--- src/rtl/sevenseg_pkg.sv ---
// Shared types and constants for the seven-segment scan controller.
// A digit code is {blank, dp, dash, val[3:0]} as consumed by the external decoder.
package sevenseg_pkg;

  typedef struct packed {
    logic       blank;
    logic       dp;
    logic       dash;
    logic [3:0] val;
  } seg_code_t;

  localparam logic [6:0] SEG_BLANK = 7'b1000000;
  localparam logic [6:0] SEG_DASH  = 7'b0010000;

endpackage

--- src/rtl/sevenseg_lzmask.sv ---
// Leading-zero blanking and minus-sign placement for the latched display value.
// Purely combinational; digit 0 is never blanked and never carries the dash.
module sevenseg_lzmask
  import sevenseg_pkg::*;
#(
  parameter int NDIGITS = 8
) (
  input  logic [4*NDIGITS-1:0] value_i,
  input  logic                 lz_blank_i,
  input  logic                 neg_i,
  output logic [NDIGITS-1:0]   blank_mask_o,
  output logic [NDIGITS-1:0]   dash_onehot_o,
  output logic                 ovf_o
);

  localparam int IW = $clog2(NDIGITS);

  logic [IW-1:0] msd;

  // Ascending scan, so the highest nonzero nibble is the last one to win.
  always_comb begin
    msd = '0;
    for (int i = 1; i < NDIGITS; i++) begin
      if (value_i[4*i +: 4] != 4'h0) msd = IW'(i);
    end
  end

  always_comb begin
    blank_mask_o  = '0;
    dash_onehot_o = '0;
    for (int i = 1; i < NDIGITS; i++) begin
      blank_mask_o[i]  = lz_blank_i && (IW'(i) > msd);
      dash_onehot_o[i] = neg_i && lz_blank_i && (IW'(i) == (msd + IW'(1)));
    end
    ovf_o = neg_i && ((msd == IW'(NDIGITS - 1)) || !lz_blank_i);
  end

endmodule

--- src/rtl/sevenseg_scan_ctl.sv ---
// Time-multiplexed common-anode display driver: double-buffered value capture,
// per-slot guard interval with all anodes off, and registered digit code/anode outputs.
module sevenseg_scan_ctl
  import sevenseg_pkg::*;
#(
  parameter int NDIGITS   = 8,
  parameter int TICKDIV   = 25000,
  parameter int GUARD_CYC = 16
) (
  input  logic                 clk_i,
  input  logic                 rst_i,
  input  logic                 load_i,
  input  logic [4*NDIGITS-1:0] value_i,
  input  logic [NDIGITS-1:0]   dp_mask_i,
  input  logic                 neg_i,
  input  logic                 lz_blank_i,
  output logic                 pending_o,
  output logic                 neg_ovf_o,
  output logic [6:0]           d_o,
  output logic [NDIGITS-1:0]   an_n_o
);

  localparam int PW = $clog2(TICKDIV);
  localparam int IW = $clog2(NDIGITS);

  logic [PW-1:0]          pcnt_q, pcnt_d;
  logic [IW-1:0]          idx_q, idx_d;
  logic [4*NDIGITS-1:0]   sh_value_q, sh_value_d, act_value_q, act_value_d;
  logic [NDIGITS-1:0]     sh_dp_q, sh_dp_d, act_dp_q, act_dp_d;
  logic                   sh_neg_q, sh_neg_d, act_neg_q, act_neg_d;
  logic                   sh_lz_q, sh_lz_d, act_lz_q, act_lz_d;
  logic                   pending_q, pending_d;
  logic                   neg_ovf_q, neg_ovf_d;
  seg_code_t              seg_q, seg_d;
  logic [NDIGITS-1:0]     an_n_q, an_n_d;

  logic                   slot_end;
  logic                   frame_end;
  logic [NDIGITS-1:0]     blank_mask;
  logic [NDIGITS-1:0]     dash_onehot;
  logic                   ovf;

  sevenseg_lzmask #(
    .NDIGITS (NDIGITS)
  ) u_lzmask (
    .value_i       (act_value_q),
    .lz_blank_i    (act_lz_q),
    .neg_i         (act_neg_q),
    .blank_mask_o  (blank_mask),
    .dash_onehot_o (dash_onehot),
    .ovf_o         (ovf)
  );

  always_comb begin
    slot_end  = (pcnt_q == PW'(TICKDIV - 1));
    frame_end = slot_end && (idx_q == IW'(NDIGITS - 1));

    pcnt_d = slot_end ? '0 : pcnt_q + PW'(1);
    idx_d  = idx_q;
    if (slot_end) idx_d = (idx_q == IW'(NDIGITS - 1)) ? '0 : idx_q + IW'(1);

    sh_value_d = sh_value_q;
    sh_dp_d    = sh_dp_q;
    sh_neg_d   = sh_neg_q;
    sh_lz_d    = sh_lz_q;
    if (load_i) begin
      sh_value_d = value_i;
      sh_dp_d    = dp_mask_i;
      sh_neg_d   = neg_i;
      sh_lz_d    = lz_blank_i;
    end

    // Active takes the pre-load shadow, so a load on the boundary stays pending.
    act_value_d = act_value_q;
    act_dp_d    = act_dp_q;
    act_neg_d   = act_neg_q;
    act_lz_d    = act_lz_q;
    pending_d   = pending_q;
    if (frame_end) begin
      act_value_d = sh_value_q;
      act_dp_d    = sh_dp_q;
      act_neg_d   = sh_neg_q;
      act_lz_d    = sh_lz_q;
      pending_d   = 1'b0;
    end
    if (load_i) pending_d = 1'b1;

    neg_ovf_d = ovf;

    seg_d  = seg_code_t'(SEG_BLANK);
    an_n_d = '1;
    for (int i = 0; i < NDIGITS; i++) begin
      if (idx_q == IW'(i)) begin
        if (dash_onehot[i]) begin
          seg_d = seg_code_t'(SEG_DASH);
        end else if (blank_mask[i]) begin
          seg_d = seg_code_t'(SEG_BLANK);
        end else begin
          seg_d.blank = 1'b0;
          seg_d.dp    = act_dp_q[i];
          seg_d.dash  = 1'b0;
          seg_d.val   = act_value_q[4*i +: 4];
        end
        an_n_d[i] = (pcnt_q < PW'(GUARD_CYC));
      end
    end
  end

  always_ff @(posedge clk_i) begin
    if (rst_i) begin
      pcnt_q      <= '0;
      idx_q       <= '0;
      sh_value_q  <= '0;
      sh_dp_q     <= '0;
      sh_neg_q    <= 1'b0;
      sh_lz_q     <= 1'b0;
      act_value_q <= '0;
      act_dp_q    <= '0;
      act_neg_q   <= 1'b0;
      act_lz_q    <= 1'b0;
      pending_q   <= 1'b0;
      neg_ovf_q   <= 1'b0;
      seg_q       <= seg_code_t'(SEG_BLANK);
      an_n_q      <= '1;
    end else begin
      pcnt_q      <= pcnt_d;
      idx_q       <= idx_d;
      sh_value_q  <= sh_value_d;
      sh_dp_q     <= sh_dp_d;
      sh_neg_q    <= sh_neg_d;
      sh_lz_q     <= sh_lz_d;
      act_value_q <= act_value_d;
      act_dp_q    <= act_dp_d;
      act_neg_q   <= act_neg_d;
      act_lz_q    <= act_lz_d;
      pending_q   <= pending_d;
      neg_ovf_q   <= neg_ovf_d;
      seg_q       <= seg_d;
      an_n_q      <= an_n_d;
    end
  end

  assign pending_o = pending_q;
  assign neg_ovf_o = neg_ovf_q;
  assign d_o       = seg_q;
  assign an_n_o    = an_n_q;

endmodule
--- config.mk ---
export PLATFORM = ihp-sg13g2
export DESIGN_NAME = sevenseg_scan_ctl
export DESIGN_NICKNAME = d
export VERILOG_FILES = /design/src/rtl/sevenseg_pkg.sv /design/src/rtl/sevenseg_lzmask.sv /design/src/rtl/sevenseg_scan_ctl.sv
export SDC_FILE = /design/constraint.sdc
export NUM_CORES = 1
export LEC_CHECK = 0
export BUFFER_PORTS_ARGS = -buffer_cell sg13g2_buf_4
export CAP_MARGIN = 25
export CORE_MARGIN = 24
export CORE_UTILIZATION = 50
export CTS_CLUSTER_SIZE = 7
export DETAILED_ROUTE_END_ITERATION = 6
export PLACE_DENSITY = 0.72
export SLEW_MARGIN = 25
export SYNTH_ARGS = -nofsm -noshare
export SYNTH_HDL_FRONTEND = slang
export SYNTH_SLANG_ARGS = --single-unit
--- constraint.sdc ---
create_clock -name clk_i -period 1.55 [get_ports clk_i]
set_input_delay 0.3875 -clock clk_i [delete_from_list [all_inputs] [get_ports clk_i]]
set_output_delay 0.3875 -clock clk_i [all_outputs]
set_load 0.1 [all_outputs]
# Yosys cells after proc, flatten, opt, wreduce, memory -nomap -nowiden
# Index checks and enable logic that the tools add are counted.
# W data, S select, Z words.
[classes] addsub=3 order_cmp=8 n_eq_ne=16 muxes=32 n_bitwise=8 reduce_logical=37
[op_table] operator="$mux W7" n=22
[op_table] operator="$reduce_bool A4 Y1" n=7
[op_table] operator="$reduce_or A2 Y1" n=9
[op_table] operator="$logic_and A1 B1 Y1" n=17
[op_table] operator="$add A15 B1 Y15 const B" n=1
[op_table] operator="$eq A15 B15 Y1 const B" n=1
[op_table] operator="$eq A3 B3 Y1 const B" n=5
[op_table] operator="$lt A15 B5 Y1 const B" n=1
[op_table] operator="$mux W3" n=5
[op_table] operator="$eq A3 B3 Y1 const A" n=4
[op_table] operator="$gt A3 B3 Y1 const A" n=4
[op_table] operator="$not A1 Y1" n=8
[op_table] operator="$add A3 B1 Y3 const B" n=2
[op_table] operator="$eq A2 B3 Y1 const A" n=2
[op_table] operator="$eq A3 B2 Y1 const B" n=2
[op_table] operator="$gt A2 B3 Y1 const A" n=2
[op_table] operator="$mux W2" n=2
[op_table] operator="$eq A1 B3 Y1 const A" n=1
[op_table] operator="$eq A3 B1 Y1 const B" n=1
[op_table] operator="$gt A1 B3 Y1 const A" n=1
[op_table] operator="$logic_not A3 Y1" n=1
[op_table] operator="$mux W1" n=3
[op_table] operator="$reduce_bool A2 Y1" n=1
[op_table] operator="$logic_not A1 Y1" n=1
[op_table] operator="$logic_or A1 B1 Y1" n=1
[word_totals] regBits=119 inputBits=45

# Longest topological paths before layout
# Gate-level depths: netlist (run 1).
[logic_depth] ltp_word=19 ltp_mapped=9 ltp_nobuf=6

# By module
# A second synthesis (run 1) with hierarchy kept.
[unflattened] hier_cells=672 area_unflattened_um2=11368.9
[modules_own_cells] mod="sevenseg_scan_ctl" n_inst=1 cells_per_inst=632 area_each_um2=10962.5 seq_area_each_um2=5829.7
[modules_own_cells] mod="sevenseg_lzmask" n_inst=1 cells_per_inst=40 area_each_um2=406.4 seq_area_each_um2=0.0

# Worst setup path before layout (run 1)
# Ideal clock, no wire load.
[synth_timing] path_kind="register to register" start="register pcnt_q[10]" end="register act_lz_q" t_arrival_ns=1.151 required_ns=1.423 slack_ns=0.272 stages_incl_launch_ff=10 synth_period_minus_slack_ns=1.278 cell_sequence="dfrbpq_1 > or4_1 > nor3_1 > and4_1 > buf_2 > nand3_1 > buf_2 > buf_2 > nand2_1 > a21oi_1"
[synth_via] elab_chain_len=2
[synth_rtl] item="start, declared" line="sevenseg_scan_ctl.sv:26" rtl="logic [PW-1:0] pcnt_q, pcnt_d;"
[synth_rtl] item="start signal, assigned" line="sevenseg_scan_ctl.sv:126" rtl="pcnt_q <= pcnt_d;"
[synth_rtl] item="$eq A15 B15 Y1" line="sevenseg_scan_ctl.sv:55" rtl="slot_end = (pcnt_q == PW'(TICKDIV - 1));"
[synth_rtl] item="$logic_and A1 B1 Y1" line="sevenseg_scan_ctl.sv:56" rtl="frame_end = slot_end && (idx_q == IW'(NDIGITS - 1));"
[synth_rtl] item="end signal, assigned" line="sevenseg_scan_ctl.sv:135" rtl="act_lz_q <= act_lz_d;"
[synth_rtl] item="end, declared" line="sevenseg_scan_ctl.sv:31" rtl="logic sh_lz_q, sh_lz_d, act_lz_q, act_lz_d;"
# No other way between the ends.
# A chain may end at the register's enable or synchronous reset.

# Final worst setup path (run 1)
[layout_timing] start="register act_value_q[24]" end="register seg_q (netlist bit d_o[5])"
[layout_via] elab_chain_len=14 elab_cells_between_ends=53 classes_between="1 x add/sub; 7 x order compare; 7 x eq/ne; 23 x mux; 15 x reduce/logical"
[layout_rtl] item="start, declared" line="sevenseg_scan_ctl.sv:28" rtl="logic [4*NDIGITS-1:0] sh_value_q, sh_value_d, act_value_q, act_value_d;"
[layout_rtl] item="start signal, assigned" line="sevenseg_scan_ctl.sv:132" rtl="act_value_q <= act_value_d;"
[layout_rtl] item="$reduce_bool A4 Y1 *" line="sevenseg_lzmask.sv:24" rtl="if (value_i[4*i +: 4] != 4'h0) msd = IW'(i);"
[layout_rtl] item="$mux W3 * (2 in series)" line="sevenseg_lzmask.sv:24"
[layout_rtl] item="$add A3 B1 Y3 or $gt A1 B3 Y1 (tied branches)" line="sevenseg_lzmask.sv:33, sevenseg_lzmask.sv:32"
[layout_rtl] item="$eq A1 B3 Y1 or $logic_and A1 B1 Y1 (tied branches)" line="sevenseg_lzmask.sv:33, sevenseg_lzmask.sv:32"
[layout_rtl] item="$logic_and A1 B1 Y1 or $mux W7 (tied branches)" line="sevenseg_lzmask.sv:33, sevenseg_scan_ctl.sv:96"
[layout_rtl] item="$mux W7" line="sevenseg_scan_ctl.sv:94" rtl="if (dash_onehot[i]) begin"
[layout_rtl] item="$mux W7 (6 in series)" line="sevenseg_scan_ctl.sv:93" rtl="if (idx_q == IW'(i)) begin"
[layout_rtl] item="$mux W7 *" line="sevenseg_scan_ctl.sv:93"
[layout_rtl] item="end signal, assigned" line="sevenseg_scan_ctl.sv:123" rtl="seg_q <= seg_code_t'(SEG_BLANK);"
[layout_rtl] item="end signal, assigned" line="sevenseg_scan_ctl.sv:138" rtl="seg_q <= seg_d;"
[layout_rtl] item="end, declared" line="sevenseg_scan_ctl.sv:34" rtl="seg_code_t seg_q, seg_d;"
# Every way passes the cells marked *; elsewhere a longest branch is shown, timed or not.

==> impl_metrics.ini, run 1 <==
[global_route]
grt_first_pass_wirelength_um = 31800
grt_antenna_before_repair = 0
grt-ovfl-total = 0
grt_max_degree = 17
grt_pass1_vias = 5172
track_usage_pct = 7.269

[min_path]
holdPathStages = 3
hold_class = in -> reg
min-delay-start = value_i[12]
min_to = sh_value_q[12]

[sta]
drv_slew = 0
setup_viol = 0
skew_ns = 0.008557
timing.hold.ws_ns = 0.2041
setup_ws_ns = 0.06288
post-route-min-period_ns = 1.487
timing.slew.headroom_pct = 86.19
rsz0062_at_grt = true
drv_fanout = 1
tightest_slew_ns = 0.3463
fin_crit_sh_pct = 95.94
clock.fmax_mhz = 672.4
finalHoldViolCount = 0

[clock_network]
clock_sinks = 119
path_clk_slew_ns = 0.02
cts-hold-fix-buffers = 0
clockBufferDepth = 3
cts_made_buffers = 49
root_buffer = buf_8
tritoncts = done
cts-htree-levels = 5
clk_latency_ns = 0.36

[layout]
num_antenna_cells = 0
stdcell_area_um2 = 14060
area_growth_pct = 33.26
final_nets = 938
n_fill_cell = 944
multi_input_area_um2 = 4304
final_common_cell = nand2_1
drive_gt1_share_pct = 14.33
layout_common_cells = 151 x nand2_1, 119 x dfrbpq_1, 119 x tiehi
seqCellArea_um2 = 5830

[die]
fp.dieW_um = 193.3
start_util_pct = 52.03
core.rowCount = 37
die-area_um2 = 37350
ios = 62
num_tap_cells = 0
core_um2 = 20270
die_h_um = 193.3

[power_and_ir_drop]
powerDensity_nw_per_um2 = 621.5
p_int_mw = 7.383
ir_worst_vdd_mv = 7.572
power_mw = 8.738
pwr-share-seq_pct = 48.4
pwr-share-comb_pct = 2.7
p_sw_share_pct = 15.49
p_sw_mw = 1.354
clkPwrFrac_pct = 48.9
p_leak_nw = 485.9

[setup_path]
end_kind = flip-flop
crit_type = reg -> reg
rr_endpoint = d_o[5]
crit_chain = nor4_2 -> buf_2 -> nand4_1 -> nand4_1 -> nand4_1 -> nor4_1 -> a21oi_1
start_kind = flip-flop
cp_max_fo = 6
reg2reg_slack_ns = 0.06
r2r-start = act_value_q[24]
cpPeakStageDelay_ns = 0.31
arrival_ns = 1.71
rr_worst_depth = 7
crit_top_cell = nand4_1
cp-startpoint = act_value_q[24]
critPathSlowestCell = nor4_2
crit_required_ns = 1.78

[run]
drv_cap = 0

[place]
pre_cts_ws_ns = 0.07744
hpwl_um = 14950
placed_area_um2 = 12470
gp_congestion = 0.5178
port_buffers = 61

[outcome]
status = complete, but fails checks
violations = max-fanout violations

[routing]
vias_per_cell = 5.524
drt.antenna.violating_nets = 0
drtPass1Iterations = 4
drt_iter0_drc = 244
vias = 4972
drcViolationCount = 0
wire_per_inst_um = 22.09
routed_wl_um = 19880

[yosys]
syn_area_um2 = 10550
syn_inst = 637
yosys.area.top_type_share_pct = 55.26
syn_avg_cell_area_um2 = 16.56
synth_warnings = 1
seq_area_frac_synth_pct = 55.26
synth_area_leader_cell = dfrbpq_1
synth.distinct_cells = 31
synth-seq-cells = 119
netlist_top_cells_area = dfrbpq_1 55%, nand2_1 10%, a21oi_1 8.7%
==> synthesized netlist by cell type <==
master / instances
nand3b_1: 3
xnor2_1: 9
xor2_1: 9
inv_1: 6
o21ai_1: 7
buf_1: 39
dfrbpq_1: 119
or4_2: 1
or4_1: 7
a21oi_1: 101
buf_2: 11
nand3_1: 19
nor4_1: 11
a21oi_2: 1
nand4_1: 16
mux2_1: 2
nand2b_1: 47
a221oi_1: 1
nand2_1: 151
nor3_1: 5
and4_1: 4
and3_1: 2
or2_1: 3
and2_1: 8
nor2b_1: 7
a22oi_1: 7
mux4_1: 4
a21o_1: 1
nor4_2: 4
nor2_1: 31
tiehi: 1
==> state kept, by name, indices dropped and copies added (netlist names), 3 cells and up <==
name         count
sh_dp_q          8
d_o              7
act_value_q     32
idx_q            3
act_dp_q         8
sh_value_q      32
pcnt_q          15
an_n_o           8
==> per-stage QoR <==
step	cells	TNS [ns]	util (%)
floorplan	755	0	-
global placement	839	0	61.49
detailed placement	839	0	61.49
CTS	897	0	69.15
global route	900	-0.05120	69.34
finish	900	0	69.34
==> layout make-up <==
type / instances / area share, %
flip-flops and latches: 119 / 41.47
multi-input cells: 461 / 30.61
clock buffers: 49 / 10.70
repair buffers: 137 / 10.49
tie cells: 119 / 6.144
clock inverters: 9 / 0.3485
inverters: 6 / 0.2323
==> power by group through the flow <==
stage / combinational [mW] / clock, mW / sequential [mW]
floorplan: 0.121 / 0 / 4.26
global placement: 0.221 / 0 / 4.26
detailed placement: 0.227 / 0 / 4.26
CTS: 0.228 / 4.32 / 4.23
global route: 0.261 / 4.47 / 4.23
finish: 0.232 / 4.27 / 4.23
==> worst max-delay path, delay by kind of cell, from the launching register on <==
family	cells	cell delay [ns]
simple gates	5	0.88
compound gates	1	0.12
buf+inv	1	0.18
flops	1	0.18
==> logic make-up after synthesis <==
kind of cell    share of synthesized area (%)
other cells                           0.06880
flops                                   55.26
mux                                     1.789
simple gates                            26.06
buf+inv                                 3.939
xor+xnor                                2.477
compound gates                          10.40
==> worst max path at each step <==
| stage | endpoint | cells past startpoint | slack, ns |
|---|---|---|---|
| 2_1_floorplan | act_lz_q | 9 | 0.27 |
| 3_3_place_gp | d_o[4] | 6 | 0.16 |
| 3_5_place_dp | d_o[4] | 6 | 0.08 |
| 4_1_cts | act_value_q[0] | 8 | 0.08 |
| 5_1_grt | d_o[5] | 7 | -0.05 |
| 6_report | d_o[5] | 7 | 0.06 |
==> routing by layer <==
| metal | part of all wire (%) | global-route usage [%] | up-vias | wire length, µm |
|---|---|---|---|---|
| Metal5 | 0.38 | 0 | - | 76 |
| Metal4 | 2.9 | 0.01203 | 11 | 582 |
| Metal3 | 42 | 11.42 | 117 | 8383 |
| Metal2 | 55 | 18.41 | 2182 | 10840 |
| Metal1 | - | - | 2662 | - |
==> timing repair <==
item	4_1_cts	5_1_grt
setup buffers	0	3
endpoints found under the setup margin	0	11
resized for setup	0	1
Power figures use the tool's default switching activity.
==> run 2, diff against run 1 <==
--- a/config.mk
+++ b/config.mk
@@ -5,13 +5,14 @@
 export SDC_FILE = /design/constraint.sdc
 export NUM_CORES = 1
 export LEC_CHECK = 0
+export ABC_AREA = 1
 export BUFFER_PORTS_ARGS = -buffer_cell sg13g2_buf_4
 export CAP_MARGIN = 25
 export CORE_MARGIN = 24
 export CORE_UTILIZATION = 50
 export CTS_CLUSTER_SIZE = 7
 export DETAILED_ROUTE_END_ITERATION = 6
-export PLACE_DENSITY = 0.72
+export PLACE_DENSITY = 0.73
 export SLEW_MARGIN = 25
 export SYNTH_ARGS = -nofsm -noshare
 export SYNTH_HDL_FRONTEND = slang
==> impl_metrics.ini, run 2 <==
[place]
hpwl_um = 14550
placed_cells = 814
gp_congestion = 0.5141
pre_cts_ws_ns = 0.04426
placed_area_um2 = 11940
port_buffers = 61

[die]
fp.dieW_um = 190.2
die-area_um2 = 36190
num_tap_cells = 0
die_h_um = 190.2
core_um2 = 19330
ios = 62
start_util_pct = 52.33
core.rowCount = 36

[yosys]
yosys.area.top_type_share_pct = 57.63
syn_avg_cell_area_um2 = 16.34
synth_top_cells_by_count = 119 x dfrbpq_1, 90 x inv_1, 80 x nand2_1, 54 x a21oi_1, 54 x a22oi_1
netlist_top_cells_area = dfrbpq_1 58%, a22oi_1 5.8%, nand2_1 5.7%
synth-main-ff-cell = dfrbpq_1
seq_area_frac_synth_pct = 57.63
syn_inst = 619
synth_warnings = 1
synth.distinct_cells = 26
synth_area_leader_cell = dfrbpq_1
synth-seq-cells = 119
syn_area_um2 = 10120
synth.most_common_cell = dfrbpq_1

[power_and_ir_drop]
pwr-share-comb_pct = 2.9
power_mw = 8.716
p_leak_nw = 459.2
powerDensity_nw_per_um2 = 640.4
p_sw_mw = 1.328
p_sw_share_pct = 15.24
ir_worst_vdd_mv = 6.614
clkPwrFrac_pct = 48.5
p_int_mw = 7.387
pwr-share-seq_pct = 48.6

[sta]
clock.fmax_mhz = 660.6
setup_ws_ns = 0.03621
rsz0062_at_grt = true
drv_fanout = 1
setup_viol = 0
timing.slew.headroom_pct = 86.95
post-route-min-period_ns = 1.514
finalHoldViolCount = 0
tightest_slew_ns = 0.3273
fin_crit_sh_pct = 97.66
skew_ns = 0.004630
drv_slew = 0

[routing]
drtPass1Iterations = 4
metal4_length_um = 980
drcViolationCount = 0
vias = 4757
routed_wl_um = 19050
wl_metal2_um = 10290
wire_per_inst_um = 21.60
drt_iter0_drc = 264
vias_per_cell = 5.393
metal3WireLength_um = 7759
drt.antenna.violating_nets = 0

[outcome]
status = complete, but fails checks
violations = max-fanout violations

[global_route]
grt_max_degree = 17
globalRoutemetal4Util_pct = 0
track_usage_pct = 7.301
grt_pass1_vias = 4730
grtUsagemetal3_pct = 10.87
grt_first_pass_wirelength_um = 30510
grt_antenna_before_repair = 0
grtUsagemetal2_pct = 19.27
grt-ovfl-total = 0
grt-busiest-layer = Metal2

[setup_path]
crit_type = reg -> reg
arrival_ns = 1.75
crit_chain = inv_1 -> nand2_1 -> nor2_2 -> nand2_1 -> nand2_1 -> nand2_1 -> nand2_1 -> nand2_2 -> nand2_2 -> nand2_2 -> nand2_2 -> nand2_2 -> nand2_1 -> nand4_1 -> nor3_1 -> nor3_1 -> nor2_1
crit_top_cell = nand2_1
cpPeakStageDelay_ns = 0.19
critPathSlowestCell = dfrbpq_1
cp_max_fo = 4
start_kind = flip-flop
end_kind = flip-flop
reg2reg_slack_ns = 0.04
r2r-start = act_value_q[9]
rr_worst_depth = 17
cp-startpoint = act_value_q[9]
rr_endpoint = d_o[4]
crit_required_ns = 1.79
crit_end = d_o[4]

[clock_network]
clockBufferDepth = 3
root_buffer = buf_8
clk_latency_ns = 0.36
path_clk_slew_ns = 0.02
cts_made_buffers = 49
cts-hold-fix-buffers = 0
clock_sinks = 119
tritoncts = done
cts-htree-levels = 5

[run]
drv_cap = 0

[layout]
top_regs = act_value_q x32, sh_value_q x32, pcnt_q x15
multi_input_area_um2 = 3440
area_growth_pct = 34.52
n_fill_cell = 888
seqCellArea_um2 = 5833
drive_gt1_share_pct = 19.95
final_nets = 920
final_common_cell = tiehi
layout_common_cells = 119 x tiehi, 117 x dfrbpq_1, 98 x inv_1
stdcell_count = 882
num_antenna_cells = 0
stdcell_area_um2 = 13610

[min_path]
hold_class = in -> reg
holdPathStages = 2
[run 2: cell count changes after synthesis, moves of 11 or more]
cell      previous run  this run
inv_1                6        90
a22oi_1              7        54
nand2_1            151        80
nand2_2              0        19
nor3_1               5        26
buf_2               11         0
nand2b_1            47         0
a21oi_1            101        54
buf_1               39        25
nand4_1             16         5
o21ai_1              7        48
[run 2: metrics by stage]
step           hold WS [ns]  TNS [ns]  util, %
2_1_floorplan        0.2579         0        -
3_5_place_dp         0.2809         0    61.78
3_3_place_gp         0.2673         0    61.78
5_1_grt              0.1642   -0.1856    70.39
4_1_cts              0.1584         0    69.81
6_report             0.1695         0    70.39
[run 2: worst min-delay path by stage]
| stage | from | end | slack, ns |
|---|---|---|---|
| 2_1_floorplan | pcnt_q[0] | pcnt_q[0] | 0.26 |
| 4_1_cts | rst_i | pending_o | 0.16 |
| 6_report | rst_i | pending_o | 0.17 |
| 3_5_place_dp | pcnt_q[0] | pcnt_q[0] | 0.28 |
| 3_3_place_gp | pcnt_q[0] | pcnt_q[0] | 0.27 |
| 5_1_grt | rst_i | pending_o | 0.16 |
[run 2: worst max-delay path, delay by kind of cell, from the launching register on]
kind	cells	cell delay [ns]
and+or+nand+nor	16	1.16
DFF	1	0.19
buffers and inverters	1	0.04
[run 2: kinds of logic (layout without fill, tap and decap cells)]
family | count (synthesis) | count (layout) | share of synthesized area, %
buf+inv | 127 | 272 | 8.538
simple gates | 213 | 213 | 18.39
other cells | 1 | 119 | 0.07175
flops | 119 | 119 | 57.63
compound gates | 159 | 159 | 15.37
[run 2: what timing repair did]
action / 4_1_cts / 5_1_grt
setup endpoints to repair: 0 / 23
setup buffers: 0 / 10
gates resized for setup: 0 / 14
[run 2: layer usage]
layer	vias to the layer above	share of wire (%)
Metal1	2558	-
Metal2	2059	54
Metal3	138	41
Metal4	2	5.1
Metal5	-	0.13
[run 2: cell type report]
type	count	share of cell area (%)
inverters	95	4.013
clock buffers	49	11.05
repair buffers	119	10.09
multi-input cells	372	25.28
tie cells	119	6.346
flip-flops and latches	119	42.86
clock inverters	9	0.3600
[run 2: power groups by stage]
stage | registers [mW] | logic, mW | clock network (mW)
floorplan | 4.27 | 0.125 | 0
global placement | 4.26 | 0.241 | 0
detailed placement | 4.26 | 0.247 | 0
CTS | 4.23 | 0.249 | 4.28
global route | 4.24 | 0.287 | 4.44
finish | 4.23 | 0.252 | 4.23
==> run 3, diff against run 2 <==
--- a/config.mk
+++ b/config.mk
@@ -12,7 +12,7 @@
 export CORE_UTILIZATION = 50
 export CTS_CLUSTER_SIZE = 7
 export DETAILED_ROUTE_END_ITERATION = 6
-export PLACE_DENSITY = 0.73
+export PLACE_DENSITY = 0.79
 export SLEW_MARGIN = 25
 export SYNTH_ARGS = -nofsm -noshare
 export SYNTH_HDL_FRONTEND = slang
==> impl_metrics.ini, run 3 (synthesis gave the netlist of run 2 again) <==
[place]
gp_congestion = 0.4983
placed_cells = 818
port_buffers = 61
hpwl_um = 14720

[power_and_ir_drop]
ir_worst_vdd_mv = 12.16
pwr-share-seq_pct = 48.5
p_sw_mw = 1.337
pwr-share-comb_pct = 2.9
powerDensity_nw_per_um2 = 628.4
clkPwrFrac_pct = 48.5
p_int_mw = 7.387
p_sw_share_pct = 15.33
p_leak_nw = 451.1

[sta]
timing.slew.headroom_pct = 86.15
tightest_slew_ns = 0.3472
fin_crit_sh_pct = 96.79
setup_viol = 0
drv_fanout = 1
drv_slew = 0
rsz0062_at_grt = true
tns_ns = 0
finalHoldViolCount = 0
skew_ns = 0.005291
post-route-min-period_ns = 1.500
clock.fmax_mhz = 666.6

[run]
drv_cap = 0

[routing]
drt_iter0_drc = 295
metal3WireLength_um = 7892
metal4_length_um = 1244
routed_wl_um = 20140
vias = 4951
drtPass1Iterations = 4
wire_per_inst_um = 22.14
drcViolationCount = 0
drt.antenna.violating_nets = 0
vias_per_cell = 5.441
wl_metal2_um = 10970

[die]
start_util_pct = 52.33
die-area_um2 = 36190
core_um2 = 19330
core.rowCount = 36
fp.dieW_um = 190.2
ios = 62
num_tap_cells = 0
die_h_um = 190.2

[layout]
final_common_cell = tiehi
final_util_pct = 71.81
final_nets = 948
area_growth_pct = 37.23
top_regs = act_value_q x32, sh_value_q x32, pcnt_q x15
stdcell_count = 910
drive_gt1_share_pct = 20.44
layout_common_cells = 119 x tiehi, 113 x dfrbpq_1, 96 x inv_1
num_antenna_cells = 0

[global_route]
track_usage_pct = 7.431
grt_pass1_vias = 4872
grt-ovfl-total = 0
grt_max_degree = 17
grt_first_pass_wirelength_um = 30990
grt_antenna_before_repair = 0

[setup_path]
arrival_ns = 1.75
crit_type = reg -> reg
crit_required_ns = 1.80
cp_max_fo = 4
end_kind = flip-flop
start_kind = flip-flop

[clock_network]
clk_latency_ns = 0.37
cts-htree-levels = 5
path_clk_slew_ns = 0.02
cts_made_buffers = 49
cts-hold-fix-buffers = 0
tritoncts = done
root_buffer = buf_8
clock_sinks = 119
clockBufferDepth = 3

[outcome]
status = complete, but fails checks
violations = max-fanout violations

[min_path]
hold_class = in -> reg
run 3: cell count changes in the layout (fill, tap and decap cells not counted), sizes merged:
cell	previous run	this run
buf	168	196
run 3: path summary, 6_finish.rpt:
check | from | endpoint | slack (ns) | cells past startpoint
setup reg to reg | act_value_q[20] | d_o[6] | 0.05 | 18
hold / removal | load_i | sh_dp_q[7] | 0.19 | 2
setup / recovery | act_value_q[20] | d_o[6] | 0.05 | 18
hold reg to reg | sh_value_q[6] | act_value_q[6] | 0.30 | 2
run 3: through the flow:
stage          total power [mW]  instance area (µm²)  setup slack [ns]  hold slack (ns)
2_1_floorplan             4.394                10970            0.2037           0.2579
3_3_place_gp              4.500                11950            0.1161           0.2675
3_5_place_dp              4.510                11960          -0.05052           0.2895
4_1_cts                   8.759                13520         0.0003701           0.1633
5_1_grt                   8.964                13880          -0.07029           0.1747
6_report                  8.725                13880           0.04980           0.1854
run 3: layout make-up:
cell class                 instances  area [µm²]
clock buffer                      49        1504
clock inverter                     9       48.99
fill                             853        5450
inverter                          95       549.8
multi-input combinational        372        3458
sequential                       119        5841
tie                              119       863.7
timing repair buffer             147        1618
run 3: routing by layer:
metal	track usage, %	up-vias	part of all wire (%)
Metal1	-	2622	-
Metal2	19.63	2144	54
Metal3	10.68	183	39
Metal4	0.4661	2	6.2
Metal5	0	-	0.18
run 3: repair_timing:
| action | CTS | global route |
|---|---|---|
| cloned | 0 | 0 |
| setup endpoints to repair | 8 | 29 |
| setup buffers | 0 | 34 |
| pin swaps | 0 | 17 |
| resized for setup | 2 | 32 |
run 3: power by group through the flow:
stage / clock (mW) / combinational, mW / sequential [mW]
after CTS: 4.28 / 0.248 / 4.23
after floorplan: 0 / 0.125 / 4.27
final: 4.24 / 0.253 / 4.24
after detailed placement: 0 / 0.246 / 4.26
after global routing: 4.44 / 0.288 / 4.24
after global placement: 0 / 0.239 / 4.26
run 3: critical path, stage by stage (launching register included):
cell	delay, ns
dfrbpq_1	0.19
nor2_1	0.08
nand3_1	0.13
inv_2	0.05
and2_2	0.11
inv_1	0.05
nor2_2	0.07
buf_2	0.10
nand2_2	0.06
nand2_2	0.05
nand3_1	0.10
nand2_1	0.05
nand2_1	0.06
nand2_1	0.05
nand2_2	0.05
nand2_2	0.03
nand2_2	0.05
nand2_2	0.04
nand2_2	0.04
